`config.mk`:
```
export PLATFORM = asap7
export DESIGN_NAME = tt_um_uart_tx
export DESIGN_NICKNAME = d
export VERILOG_FILES = /design/src/rtl/tt_um_uart_tx.sv
export SDC_FILE = /design/constraint.sdc
export NUM_CORES = 1
export LEC_CHECK = 0
export ABC_AREA = 1
export BUFFER_PORTS_ARGS = -buffer_cell BUFx2_ASAP7_75t_R
export CAP_MARGIN = 15
export CORE_MARGIN = 1.5
export CORE_UTILIZATION = 45
export CORNER = TC
export CTS_CLUSTER_DIAMETER = 10
export DETAILED_ROUTE_END_ITERATION = 16
export GPL_TIMING_DRIVEN = 0
export PLACE_DENSITY_LB_ADDON = 0.3
export SYNTH_ARGS = -nofsm -noshare
export SYNTH_HDL_FRONTEND = slang
export SYNTH_SLANG_ARGS = --single-unit
```
`constraint.sdc`:
```
# times in ps, capacitances in fF
create_clock -name clk -period 570 [get_ports clk]
set_clock_uncertainty 10 [all_clocks]
set_input_delay 57 -clock clk [delete_from_list [all_inputs] [get_ports clk]]
set_output_delay 57 -clock clk [all_outputs]
set_load 10 [all_outputs]
```
`src/rtl/tt_um_uart_tx.sv`:
```
// UART transmitter: 8N1 frames from ui_in on a rising edge of uio_in[0].
// Define UART_TX_PARITY_EN to add an even-parity bit (8E1, 11-bit frame).
module tt_um_uart_tx #(
  parameter int CLKS_PER_BIT = 87
) (
  input  logic       clk,
  input  logic       rst_n,
  input  logic       ena,
  input  logic [7:0] ui_in,
  input  logic [7:0] uio_in,
  output logic [7:0] uo_out,
  output logic [7:0] uio_out,
  output logic [7:0] uio_oe
);

`ifdef UART_TX_PARITY_EN
  typedef enum logic [2:0] {
    IDLE   = 3'd0,
    START  = 3'd1,
    DATA   = 3'd2,
    PARITY = 3'd3,
    STOP   = 3'd4
  } state_t;

  function automatic logic even_parity(input logic [7:0] d);
    return ^d;
  endfunction
`else
  typedef enum logic [2:0] {
    IDLE  = 3'd0,
    START = 3'd1,
    DATA  = 3'd2,
    STOP  = 3'd4
  } state_t;
`endif

  localparam logic [9:0] BIT_LAST = 10'(CLKS_PER_BIT - 1);

  state_t     state, state_next;
  logic [9:0] cnt, cnt_next;
  logic [2:0] idx, idx_next;
  logic [7:0] shift, shift_next;
  logic [2:0] sync;
  logic [1:0] prime;
  logic       txd_r, busy_r, done_r;
  logic       txd_next, busy_next, done_next;
  logic       strobe_edge;
`ifdef UART_TX_PARITY_EN
  logic       par, par_next;
`endif

  // Upper uio bits carry no function.
  logic unused_uio;
  assign unused_uio = &{1'b0, uio_in[7:1]};

  // prime saturates once sync[2] holds a genuinely sampled value, so a strobe
  // already high at reset release is not mistaken for an edge.
  assign strobe_edge = sync[1] & ~sync[2] & (prime == 2'd3);

  // State register, synchroniser and registered outputs.
  always_ff @(posedge clk or negedge rst_n) begin
    if (!rst_n) begin
      state  <= IDLE;
      cnt    <= 10'd0;
      idx    <= 3'd0;
      shift  <= 8'd0;
      sync   <= 3'd0;
      prime  <= 2'd0;
      txd_r  <= 1'b1;
      busy_r <= 1'b0;
      done_r <= 1'b0;
`ifdef UART_TX_PARITY_EN
      par    <= 1'b0;
`endif
    end else begin
      state  <= state_next;
      cnt    <= cnt_next;
      idx    <= idx_next;
      shift  <= shift_next;
      sync   <= {sync[1:0], uio_in[0]};
      prime  <= (prime == 2'd3) ? prime : prime + 2'd1;
      txd_r  <= txd_next;
      busy_r <= busy_next;
      done_r <= done_next;
`ifdef UART_TX_PARITY_EN
      par    <= par_next;
`endif
    end
  end

  // Next-state logic: bit timing, data index and shift register.
  always_comb begin
    state_next = state;
    cnt_next   = cnt;
    idx_next   = idx;
    shift_next = shift;
`ifdef UART_TX_PARITY_EN
    par_next   = par;
`endif
    if (!ena) begin
      state_next = IDLE;
      cnt_next   = 10'd0;
      idx_next   = 3'd0;
    end else begin
      case (state)
        IDLE: begin
          if (strobe_edge) begin
            state_next = START;
            cnt_next   = BIT_LAST;
            idx_next   = 3'd0;
            shift_next = ui_in;
`ifdef UART_TX_PARITY_EN
            par_next   = even_parity(ui_in);
`endif
          end else begin
            cnt_next = 10'd0;
          end
        end
        START: begin
          if (cnt == 10'd0) begin
            state_next = DATA;
            cnt_next   = BIT_LAST;
          end else begin
            cnt_next = cnt - 10'd1;
          end
        end
        DATA: begin
          if (cnt == 10'd0) begin
            cnt_next   = BIT_LAST;
            shift_next = {1'b0, shift[7:1]};
            if (idx == 3'd7) begin
`ifdef UART_TX_PARITY_EN
              state_next = PARITY;
`else
              state_next = STOP;
`endif
              idx_next = 3'd0;
            end else begin
              idx_next = idx + 3'd1;
            end
          end else begin
            cnt_next = cnt - 10'd1;
          end
        end
`ifdef UART_TX_PARITY_EN
        PARITY: begin
          if (cnt == 10'd0) begin
            state_next = STOP;
            cnt_next   = BIT_LAST;
          end else begin
            cnt_next = cnt - 10'd1;
          end
        end
`endif
        STOP: begin
          if (cnt == 10'd0) begin
            state_next = IDLE;
            cnt_next   = 10'd0;
          end else begin
            cnt_next = cnt - 10'd1;
          end
        end
        default: begin
          state_next = IDLE;
          cnt_next   = 10'd0;
          idx_next   = 3'd0;
        end
      endcase
    end
  end

  // Output decode from the upcoming state so the flops present it in-cycle.
  always_comb begin
    txd_next  = 1'b1;
    busy_next = 1'b0;
    case (state_next)
      IDLE: begin
        txd_next  = 1'b1;
        busy_next = 1'b0;
      end
      START: begin
        txd_next  = 1'b0;
        busy_next = 1'b1;
      end
      DATA: begin
        txd_next  = shift_next[0];
        busy_next = 1'b1;
      end
`ifdef UART_TX_PARITY_EN
      PARITY: begin
        txd_next  = par_next;
        busy_next = 1'b1;
      end
`endif
      STOP: begin
        txd_next  = 1'b1;
        busy_next = 1'b1;
      end
      default: begin
        txd_next  = 1'b1;
        busy_next = 1'b0;
      end
    endcase
    done_next = ena & (state == STOP) & (state_next == IDLE);
  end

  assign uo_out  = {5'b00000, done_r, busy_r, txd_r};
  assign uio_out = 8'h00;
  assign uio_oe  = 8'h00;

endmodule

```
After elaboration in Yosys (flattened, before gate mapping)
Cells that the tools add are included.

Register bits: 32. Logic and storage cells: 63.

$add $sub $neg: 3. Equal/unequal tests: 13. Multiplexer cells: 23. Bitwise gates (word level): 5. Reductions and logical operators: 9.

Operators by type and width (count): 2-to-1 mux 10 bit (3); 2-to-1 mux 3 bit (10); case mux 10 bit (3 select lines) (1); 2-to-1 mux 8 bit (2); case mux 8 bit (2 select lines) (1); case mux 3 bit (4 select lines) (1); logical NOT 10 bit (1); subtractor 10 x 1 -> 10 bit, second input constant (1); == test 3 bit, second input constant (3); case mux 3 bit (3 select lines) (1); 2-to-1 mux 7 bit (1); == test 3 x 1 -> 1 bit, second input constant (2); == test 3 x 2 -> 1 bit, second input constant (2); logical NOT 3 bit (2); != test 2 bit, second input constant (3); != test 3 bit, second input constant (2); AND 1 bit (4); AND reduction 4 bit (1); OR reduction 2 bit (2); adder 3 x 1 -> 3 bit, second input constant (1); AND reduction 3 bit (1); OR reduction 3 bit (1); adder 2 x 1 -> 2 bit, second input constant (1); == test 2 bit, second input constant (1); 4 further kinds (5).

Depth between registers and ports, before layout
Gate-level depths: netlist of run 1.

Depth after elaboration: 9. Depth in mapped cells: 8. Gate-level depth less buffers: 8.

Worst setup path after synthesis of run 1
OpenSTA, ideal clock, no wires.

Kind: flip-flop to flip-flop. Start: reg cnt[5]. End: reg busy_r. Setup time: 18.6 ps. Data arrival time: 249.1 ps. Required time: 541.4 ps. Setup slack: 292.3 ps. Cell stages (with the launch flop): 9. Cell sequence: DFFASRHQNx1 NAND2x2 NOR2x2 NAND2x2 NOR2x2 NAND2x1 AOI21x1 NAND2x1 OR2x6.

Longest elaborated chain between the ends: 7.

RTL lines: start, declared (line 40) `logic [9:0] cnt, cnt_next;`; start signal, assigned (line 77) `cnt <= cnt_next;`; logical NOT 10 bit * (line 120, 128, 156); 2-to-1 mux 3 bit (on tied branches) (line 156, 120, 128); case mux 3 bit (4 select lines) * (line 105) `case (state)`; 2-to-1 mux 3 bit * (line 100) `if (!ena) begin`; == test 3 bit, or another cell as far along (line 176) `case (state_next)`; OR reduction 3 bit (no source line) *; 2-to-1 mux 1 bit * (line 176); net busy_next (line 46) `logic txd_next, busy_next, done_next;`; end signal, assigned (line 83) `busy_r <= busy_next;`; end, declared (line 45) `logic txd_r, busy_r, done_r;`.

The timed path passes the listed nets; every way through them passes the cells marked *. A chain may end at the register's enable or synchronous reset.

Worst setup path in the final report of run 1
Start: reg cnt[0]. End: reg busy_r.

The elaborated chain is that of the path after synthesis.

==> results.json, run 1 <==
{
  "routed.top_layer": "M5",
  "dp_cells": 327,
  "start_util_pct": 47.4,
  "yosys.area.top_type": "DFFASRHQNx1",
  "multi_input_area_sq_um": 12.7,
  "yosys_warnings": 1,
  "grt_pass1_wl_um": 776,
  "clk_pin_slew_worst_paths_ps": 32,
  "cp.required_ps": 596,
  "synth.area.top_cells": "DFFASRHQNx1 43%, NAND2x1 8.0%, OAI21x1 6.6%",
  "rows": 28,
  "port_buffers": 13,
  "avgSynthCellArea_sq_um": 0.137,
  "cts_tree": "built",
  "period_minus_slack_ps": 302,
  "clockBufferDepth": 2,
  "maxCapViolCount": 0,
  "ir_worst_vdd_mv": 3.37,
  "setup_violations": 0,
  "cts_resized": 0,
  "routabilityCongestion": 0.503,
  "critical_path_arrival_ps": 329,
  "first_global_vias": 1747,
  "drt_iter0_drc": 29,
  "final_cell_area_sq_um": 33.9,
  "drc": 0,
  "die_area_sq_um": 119,
  "ys_seq_area_share_pct": 42.9,
  "syn_inst": 207,
  "hold_class": "in2reg",
  "final_cell_mix": "44 x BUFx2, 32 x DFFASRHQNx1, 32 x TIEHIx1",
  "grt_max_degree": 33,
  "final_common_cell": "BUFx2",
  "worstSetupPathType": "reg2reg",
  "final.period_utilization_pct": 53.0,
  "setup_ws_ps": 268,
  "wl_um": 446,
  "avgViaCountPerCell": 5.19,
  "slew_headroom_pct": 56.2,
  "drtAntennaViolNets": 0,
  "cts_max_level": 2,
  "end_kind": "flop",
  "final_cells": 336,
  "fin_tns_setup_ps": 0,
  "start_kind": "flop",
  "core_sq_um": 59.6,
  "synth_top_area_share_pct": 42.9,
  "dpl.hpwl_um": 352,
  "num_antenna_cells": 0,
  "routedWlPerCell_um": 1.33,
  "vias": 1745,
  "ys_types": 28,
  "drive_gt1_share_pct": 30.7,
  "powerDensity_nw_per_um2": 9100,
  "status": "completed",
  "synth_area_sq_um": 28.3,
  "grt.total_usage_pct": 4.94,
  "fillerInstances": 356,
  "dp_slack_ps": 275,
  "clock_latency_ps": 52,
  "maxSlewViolCount": 0,
  "ff_latch_area_sq_um": 12.1,
  "die_h_um": 10.9,
  "rsz0062_at_grt": "false",
  "synthToLayoutAreaGrowth_pct": 19.9,
  "wl_m2_um": 183,
  "p_leak_nw": 23.0,
  "hold_violations": 0,
  "power_mw": 0.308,
  "m4RoutedLength_um": 32,
  "tightest_slew_ps": 140,
  "ios": 43,
  "crit_fanout": 8,
  "dr.pass1.iters": 3,
  "fmax_ghz": 3.31,
  "numCtsBuffers": 5,
  "clkSinkCount": 32,
  "overflow": 0,
  "synth_seq_cells": 32,
  "cts_root_buffer": "BUFx2",
  "finalNetCount": 298,
  "placed_cell_area_sq_um": 33.1,
  "dr_wl_m3_um": 206,
  "fp.dieW_um": 10.9
}
[routing by layer]
layer  up-vias  track usage, %
M7           -               0
M6           0               0
M5           0            2.70
M4          25            1.39
M3          77            9.07
M2         932            11.2
M1         711               -
[path summary, 6_finish.rpt]
path	slack (ps)	end	startpoint	depth (start not counted)
min	9	sync[0]$_DFF_PN0_	uio_in[0]	2
max	268	busy_r$_DFF_PN0_	cnt[0]$_DFF_PN0_	8
max reg2reg	268	busy_r$_DFF_PN0_	cnt[0]$_DFF_PN0_	8
min in group asynchronous	14	shift[7]$_DFFE_PN0P_	rst_n	1
max in group asynchronous	470	txd_r$_DFF_PN1_	rst_n	1
min reg2reg	31	sync[1]$_DFF_PN0_	sync[0]$_DFF_PN0_	1
[area by class of cell]
class,count,area share [%]
timing repair buffer,14,3.01
inverter,29,3.87
clock inverter,2,0.473
clock buffer,6,1.68
tap,56,4.82
multi-input combinational,117,37.4
tie,53,6.84
sequential,32,35.8
buffer,27,6.07
[sequential cells by signal, indices dropped and copies added (netlist names)]
| name | count |
|---|---|
| prime | 2 |
| busy_r | 1 |
| idx | 3 |
| sync | 3 |
| done_r | 1 |
| txd_r | 1 |
| cnt | 10 |
| shift | 8 |
| state | 3 |
[kinds of logic after synthesis]
group | share of synthesized area (%)
DFF | 42.9
other | 0.309
xor gates and xnor gates | 2.84
and+or+nand+nor | 24.3
buffers and inverters | 11.9
AOI/OAI and AO/OA | 17.7
[what timing repair did]
action / CTS / global route
hold buffers: 1 / 0
hold endpoints to repair: 1 / 0
setup buffers: 0 / 0
[worst max-delay path: stages, from the launching register on]
cell and delay (ps):
DFFASRHQNx1 78, NAND2x2 27, NOR2x2 22, NAND2x2 27, NOR2x2 30, NAND2x1 20
AOI21x1 18, NAND2x1 26, OR2x6 27
[power by group]
| part | leakage [nW] | internal (mW) | switching, mW |
|---|---|---|---|
| combinational | 17.1 | 0.0622 | 0.115 |
| clock | 0.827 | 0.0178 | 0.0240 |
| sequential | 5.11 | 0.0769 | 0.0125 |
| total | 23.0 | 0.157 | 0.151 |
[metrics by stage]
step           utilization [%]  hold slack (ps)
2_1_floorplan                -             20.3
3_3_place_gp              55.5             37.2
3_5_place_dp              55.5             37.9
4_1_cts                   56.8             6.68
5_1_grt                   56.8             5.05
6_report                  56.8             8.75
[Yosys cell counts]
cell type,instances
AO22x1,4
OR3x1,1
AOI211x1,3
OAI21x1,16
BUFx3,1
AOI21x1,8
INVx1,27
AND2x2,10
BUFx2,25
NOR2x2,6
BUFx6f,1
AO21x1,5
INVx2,1
NOR2x1,13
OR2x2,3
OA21x2,6
XNOR2x2,2
INVx3,1
DFFASRHQNx1,32
XOR2x2,3
TIEHIx1,1
AND3x1,3
NAND2x2,3
TIELOx1,1
NAND3x1,3
NAND2x1,26
OA211x2,1
OR2x6,1
No activity file was read; power rests on OpenSTA's default activity.
==> run 2: changes to the inputs <==
clock period = 260 ps   (was 570 ps; I/O delays follow)
==> results.json, run 2 (synthesized netlist as in run 1, its figures left out) <==
{
  "multi_input_area_sq_um": 13.1,
  "cp.required_ps": 286,
  "start_kind": "flop",
  "dr.pass1.iters": 2,
  "final_cell_mix": "55 x BUFx2, 32 x DFFASRHQNx1, 32 x TIEHIx1",
  "clk_pin_slew_worst_paths_ps": 30,
  "largest_reg_flops": 10,
  "worstSetupPathType": "reg2reg",
  "final.period_utilization_pct": 103,
  "drtAntennaViolNets": 0,
  "cts_max_level": 2,
  "reg2reg_slack_ps": -9,
  "maxSlewViolCount": 0,
  "crit_chain": "NAND2x2 > NOR2x2 > NAND2x2 > NOR2x2 > NAND2x1 > AOI21x1 > NAND2x1 > OR2x6",
  "crit_fanout": 4,
  "power_mw": 0.793,
  "hold_class": "in2async",
  "period_minus_slack_ps": 269,
  "ff2ff_path_depth": 8,
  "synthToLayoutAreaGrowth_pct": 32.2,
  "crit_path_max_incr_delay_ps": 76,
  "p_leak_nw": 28.2,
  "grt.total_usage_pct": 5.18,
  "placed_cell_area_sq_um": 33.1,
  "cp_slowest_cell": "DFFASRHQNx1",
  "status": "finished with violations",
  "drc": 0,
  "drt_iter0_drc": 29,
  "clkSinkCount": 32,
  "violations": "negative hold slack, negative setup slack",
  "critical_path_arrival_ps": 295,
  "grt_max_degree": 33,
  "drive_gt1_share_pct": 40.6,
  "rsz0062_at_grt": "true",
  "fmax_ghz": 3.72,
  "setup_ws_ps": -8.91,
  "top_register": "cnt",
  "die_h_um": 10.9,
  "whs_ps": -1.27,
  "maxCapViolCount": 0,
  "wl_um": 488,
  "num_antenna_cells": 0,
  "cts_tree": "built",
  "clock_latency_ps": 51,
  "setup_violations": 5,
  "grt_pass1_wl_um": 820,
  "final_common_cell": "BUFx2",
  "ff_latch_area_sq_um": 12.1,
  "dpl.hpwl_um": 352,
  "tightest_slew_ps": 140,
  "first_global_vias": 1809,
  "fillerInstances": 348,
  "end_kind": "flop",
  "routabilityCongestion": 0.498,
  "numCtsBuffers": 5,
  "vias": 1891,
  "ios": 43,
  "core_sq_um": 59.6,
  "fp.dieW_um": 10.9,
  "die_area_sq_um": 119,
  "clockBufferDepth": 2,
  "overflow": 0,
  "finalNetCount": 331,
  "hold_violations": 7,
  "powerDensity_nw_per_um2": 21200,
  "port_buffers": 13,
  "routedWlPerCell_um": 1.32,
  "avgViaCountPerCell": 5.12,
  "cts_root_buffer": "BUFx2",
  "ir_worst_vdd_mv": 6.06,
  "start_util_pct": 47.4,
  "largestRegisters": "cnt (10), shift (8)",
  "slew_headroom_pct": 56.3,
  "rows": 28,
  "final_cell_area_sq_um": 37.4
}
run 2: worst paths after layout:
| kind | from | to |
|---|---|---|
| min in group clk | ena | cnt[6]$_DFF_PN0_ |
| max in group asynchronous | rst_n | txd_r$_DFF_PN1_ |
| max | cnt[0]$_DFF_PN0_ | busy_r$_DFF_PN0_ |
| min | rst_n | idx[2]$_DFFE_PN0P_ |
| min reg2reg | sync[0]$_DFF_PN0_ | sync[1]$_DFF_PN0_ |
| max reg2reg | cnt[0]$_DFF_PN0_ | busy_r$_DFF_PN0_ |
run 2: final cells by class:
| class | count | share of cell area, % |
|---|---|---|
| clock buffers | 8 | 2.54 |
| inverters | 29 | 3.63 |
| repair buffers | 47 | 10.3 |
| flip-flops and latches | 32 | 32.5 |
| multi-input cells | 117 | 35.0 |
| tie cells | 53 | 6.20 |
| plain buffers | 27 | 5.54 |
| well taps | 56 | 4.37 |
run 2: metal layers:
layer	part of all wire [%]	GRT usage, %	routed length (um)
M4	6.4	1.95	31
M7	0	0	0
M6	0	0	0
M3	49	10.1	241
M5	4.7	2.08	23
M2	39	11.2	191
run 2: metrics by stage:
step / instances / TNS, ps / worst slack [ps] / util (%)
final: 369 / -24.7 / -8.91 / 62.7
after global routing: 369 / -198 / -19.7 / 62.7
after CTS: 360 / -56.4 / -12.6 / 60.7
after detailed placement: 327 / -406 / -34.2 / 55.6
after global placement: 327 / -369 / -32.0 / 55.6
after floorplan: 258 / -62.9 / -15.3 / -
run 2: timing repair:
item	4_1_cts	5_1_grt
gates cloned	1	0
resized for setup	4	10
pin swaps	13	13
setup buffers	14	6
endpoints found under the hold margin	39	3
setup endpoints to repair	27	24
hold buffers	10	3
run 2: report_power, final:
part           switching, mW  leakage, nW  internal, mW
sequential            0.0260         5.11         0.169
clock                 0.0493         1.19        0.0644
combinational          0.281         21.8         0.203
total                  0.356         28.2         0.437
run 2: critical path, delay by kind of cell, from the launching register on:
| kind | cells | cell delay (ps) |
|---|---|---|
| compound gates | 1 | 17 |
| flops | 1 | 76 |
| simple gates | 7 | 149 |
==> run 3: changes to the inputs <==
ABC_AREA = 0   (was 1)
==> results.json, run 3 <==
{
  "status": "finished with violations",
  "violations": "negative hold slack, negative setup slack",
  "internal-power_mw": 0.268,
  "ff2ff_path_depth": 7,
  "routedWlPerCell_um": 1.44,
  "routabilityCongestion": 0.533,
  "die_h_um": 10.5,
  "num_antenna_cells": 0,
  "grt_pass1_wl_um": 772,
  "avgViaCountPerCell": 5.58,
  "clkSinkCount": 32,
  "p_leak_nw": 25.3,
  "vias": 1824,
  "wl_um": 470,
  "slew_headroom_pct": 55.0,
  "avgSynthCellArea_sq_um": 0.145,
  "top_register": "cnt",
  "yosys.area.top_type": "DFFASRHQNx1",
  "powerDensity_nw_per_um2": 12800,
  "whs_ps": -0.859,
  "p_seq_share_pct": 36.0,
  "final_cells": 327,
  "overflow": 0,
  "fp.dieW_um": 10.5,
  "clockBufferDepth": 2,
  "synthToLayoutAreaGrowth_pct": 33.6,
  "final.period_utilization_pct": 105,
  "drive_gt1_share_pct": 44.7,
  "cts_max_level": 2,
  "rr_endpoint": "busy_r$_DFF_PN0_",
  "drtAntennaViolNets": 0,
  "maxCapViolCount": 0,
  "start_util_pct": 46.6,
  "rows": 27,
  "final_cell_mix": "56 x BUFx2, 32 x DFFASRHQNx1, 32 x TIEHIx1",
  "reg2reg_from": "cnt[0]$_DFF_PN0_",
  "synth_seq_cells": 32,
  "grt_max_degree": 33,
  "synth_top_area_share_pct": 48.0,
  "swShare_pct": 38.1,
  "die_area_sq_um": 110,
  "tightest_slew_ps": 144,
  "cp.required_ps": 296,
  "p_clk_share_pct": 20.9,
  "yosys_warnings": 1,
  "syn_inst": 174,
  "clock_latency_ps": 51,
  "rsz0062_at_grt": "true",
  "core_sq_um": 54.3,
  "post-synth-top-count-cell": "DFFASRHQNx1",
  "largest_reg_flops": 10,
  "synth_area_sq_um": 25.3,
  "end_kind": "flop",
  "ys_seq_area_share_pct": 48.0,
  "setup_violations": 15,
  "fillerInstances": 295,
  "ir_worst_vdd_mv": 2.78,
  "cts_tree": "built",
  "async_flop_share_pct": 100,
  "first_global_vias": 1758,
  "port_buffers": 14,
  "grt.total_usage_pct": 5.29,
  "pwr-share-comb_pct": 43.1,
  "hold_violations": 1,
  "numCtsBuffers": 5,
  "setup_ws_ps": -13.4,
  "drc": 0,
  "switching_power_mw": 0.165,
  "synth_ff_type": "DFFASRHQNx1",
  "synth.area.top_cells": "DFFASRHQNx1 48%, BUFx2 7.2%, NAND2x1 4.8%",
  "finalNetCount": 291,
  "maxSlewViolCount": 0,
  "crit_fanout": 4,
  "fmax_ghz": 3.66,
  "synthTopCellsByCount": "32 x DFFASRHQNx1, 25 x BUFx2, 17 x INVx1, 14 x NAND2x1",
  "ios": 43,
  "reg2reg_slack_ps": -13,
  "final_common_cell": "BUFx2",
  "cts_root_buffer": "BUFx2",
  "dr.pass1.iters": 2,
  "critical_path_arrival_ps": 310,
  "start_kind": "flop",
  "drt_iter0_drc": 25,
  "dp_cells": 293,
  "ys_types": 28,
  "period_minus_slack_ps": 273,
  "worstSetupPathType": "reg2reg",
  "clk_pin_slew_worst_paths_ps": 32,
  "dpl.hpwl_um": 324,
  "largestRegisters": "cnt (10), shift (8)",
  "hold_class": "in2async"
}
run 3: changes by cell type in the layout (fill, tap and decap cells not counted), sizes merged, moves of 4 or more:
cell | before | now
OAI21 | 16 | 0
NAND2 | 29 | 14
NOR2 | 19 | 5
INV | 29 | 18
OA211 | 1 | 10
BUF | 82 | 75
AND3 | 3 | 9
AND4 | 0 | 6
AO22 | 4 | 0
run 3: critical path: stages (launching register included):
cell	delay, ps
DFFASRHQNx1	65
AND4x1	37
BUFx6f	22
AND4x2	41
INVx1	13
AO32x1	31
BUFx3	21
OR3x1	29
run 3: worst max path at each step:
stage / slack, ps / start / end / cells after the start
after floorplan: -24 / cnt[0]$_DFF_PN0_ / busy_r$_DFF_PN0_ / 7
final: -13 / cnt[0]$_DFF_PN0_ / busy_r$_DFF_PN0_ / 7
after global placement: -37 / cnt[0]$_DFF_PN0_ / busy_r$_DFF_PN0_ / 7
after CTS: -15 / cnt[3]$_DFF_PN0_ / shift[6]$_DFFE_PN0P_ / 7
after detailed placement: -37 / cnt[0]$_DFF_PN0_ / busy_r$_DFF_PN0_ / 7
after global routing: -18 / cnt[3]$_DFF_PN0_ / busy_r$_DFF_PN0_ / 7
run 3: final cells by class:
| cell class | count | area, sq um | share of cell area, % |
|---|---|---|---|
| Sequential cell | 32 | 12.1 | 35.9 |
| Tap cell | 54 | 1.57 | 4.66 |
| Multi-Input combinational cell | 95 | 10.9 | 32.4 |
| Clock buffer | 7 | 0.642 | 1.90 |
| Timing Repair Buffer | 41 | 3.28 | 9.71 |
| Inverter | 17 | 0.773 | 2.29 |
| Tie cell | 53 | 2.32 | 6.86 |
| Buffer | 27 | 2.06 | 6.08 |
| Clock inverter | 1 | 0.0729 | 0.216 |
run 3: metal layers:
layer / global-route usage, % / wire (um) / up-vias
M7: 0 / 0 / -
M6: 0 / 0 / 0
M5: 2.04 / 22 / 0
M4: 2.63 / 43 / 26
M3: 10.5 / 240 / 90
M2: 10.7 / 162 / 998
M1: - / - / 710
run 3: cells by family after synthesis:
family / share of synthesized area (%)
AO/OA/AOI/OAI: 17.2
buffers and inverters: 11.6
flip-flops: 48.0
other: 0.346
XOR/XNOR: 3.17
AND/OR/NAND/NOR: 19.7
run 3: repair_timing:
action,in CTS,in global routing
gates resized for setup,3,8
setup endpoints to repair,25,22
cloned,0,0
endpoints found under the hold margin,33,5
pin swaps,12,9
setup buffers,12,4
hold buffers,6,5
run 3: stage by stage:
stage	power (mW)	setup TNS [ps]	area (sq um)	util [%]	setup WS (ps)
3_5_place_dp	0.317	-524	30.4	56.0	-36.8
5_1_grt	0.448	-208	33.8	62.2	-17.8
3_3_place_gp	0.316	-533	30.4	56.0	-37.3
2_1_floorplan	0.298	-231	27.8	-	-23.6
4_1_cts	0.424	-171	32.5	59.8	-15.1
6_report	0.433	-128	33.8	62.2	-13.4
run 3: power groups by stage:
stage / clock network (mW) / logic [mW] / registers (mW)
after global placement: 0 / 0.153 / 0.162
after detailed placement: 0 / 0.155 / 0.163
after CTS: 0.0925 / 0.176 / 0.156
final: 0.0907 / 0.187 / 0.156
after floorplan: 0 / 0.138 / 0.160
after global routing: 0.0965 / 0.195 / 0.157
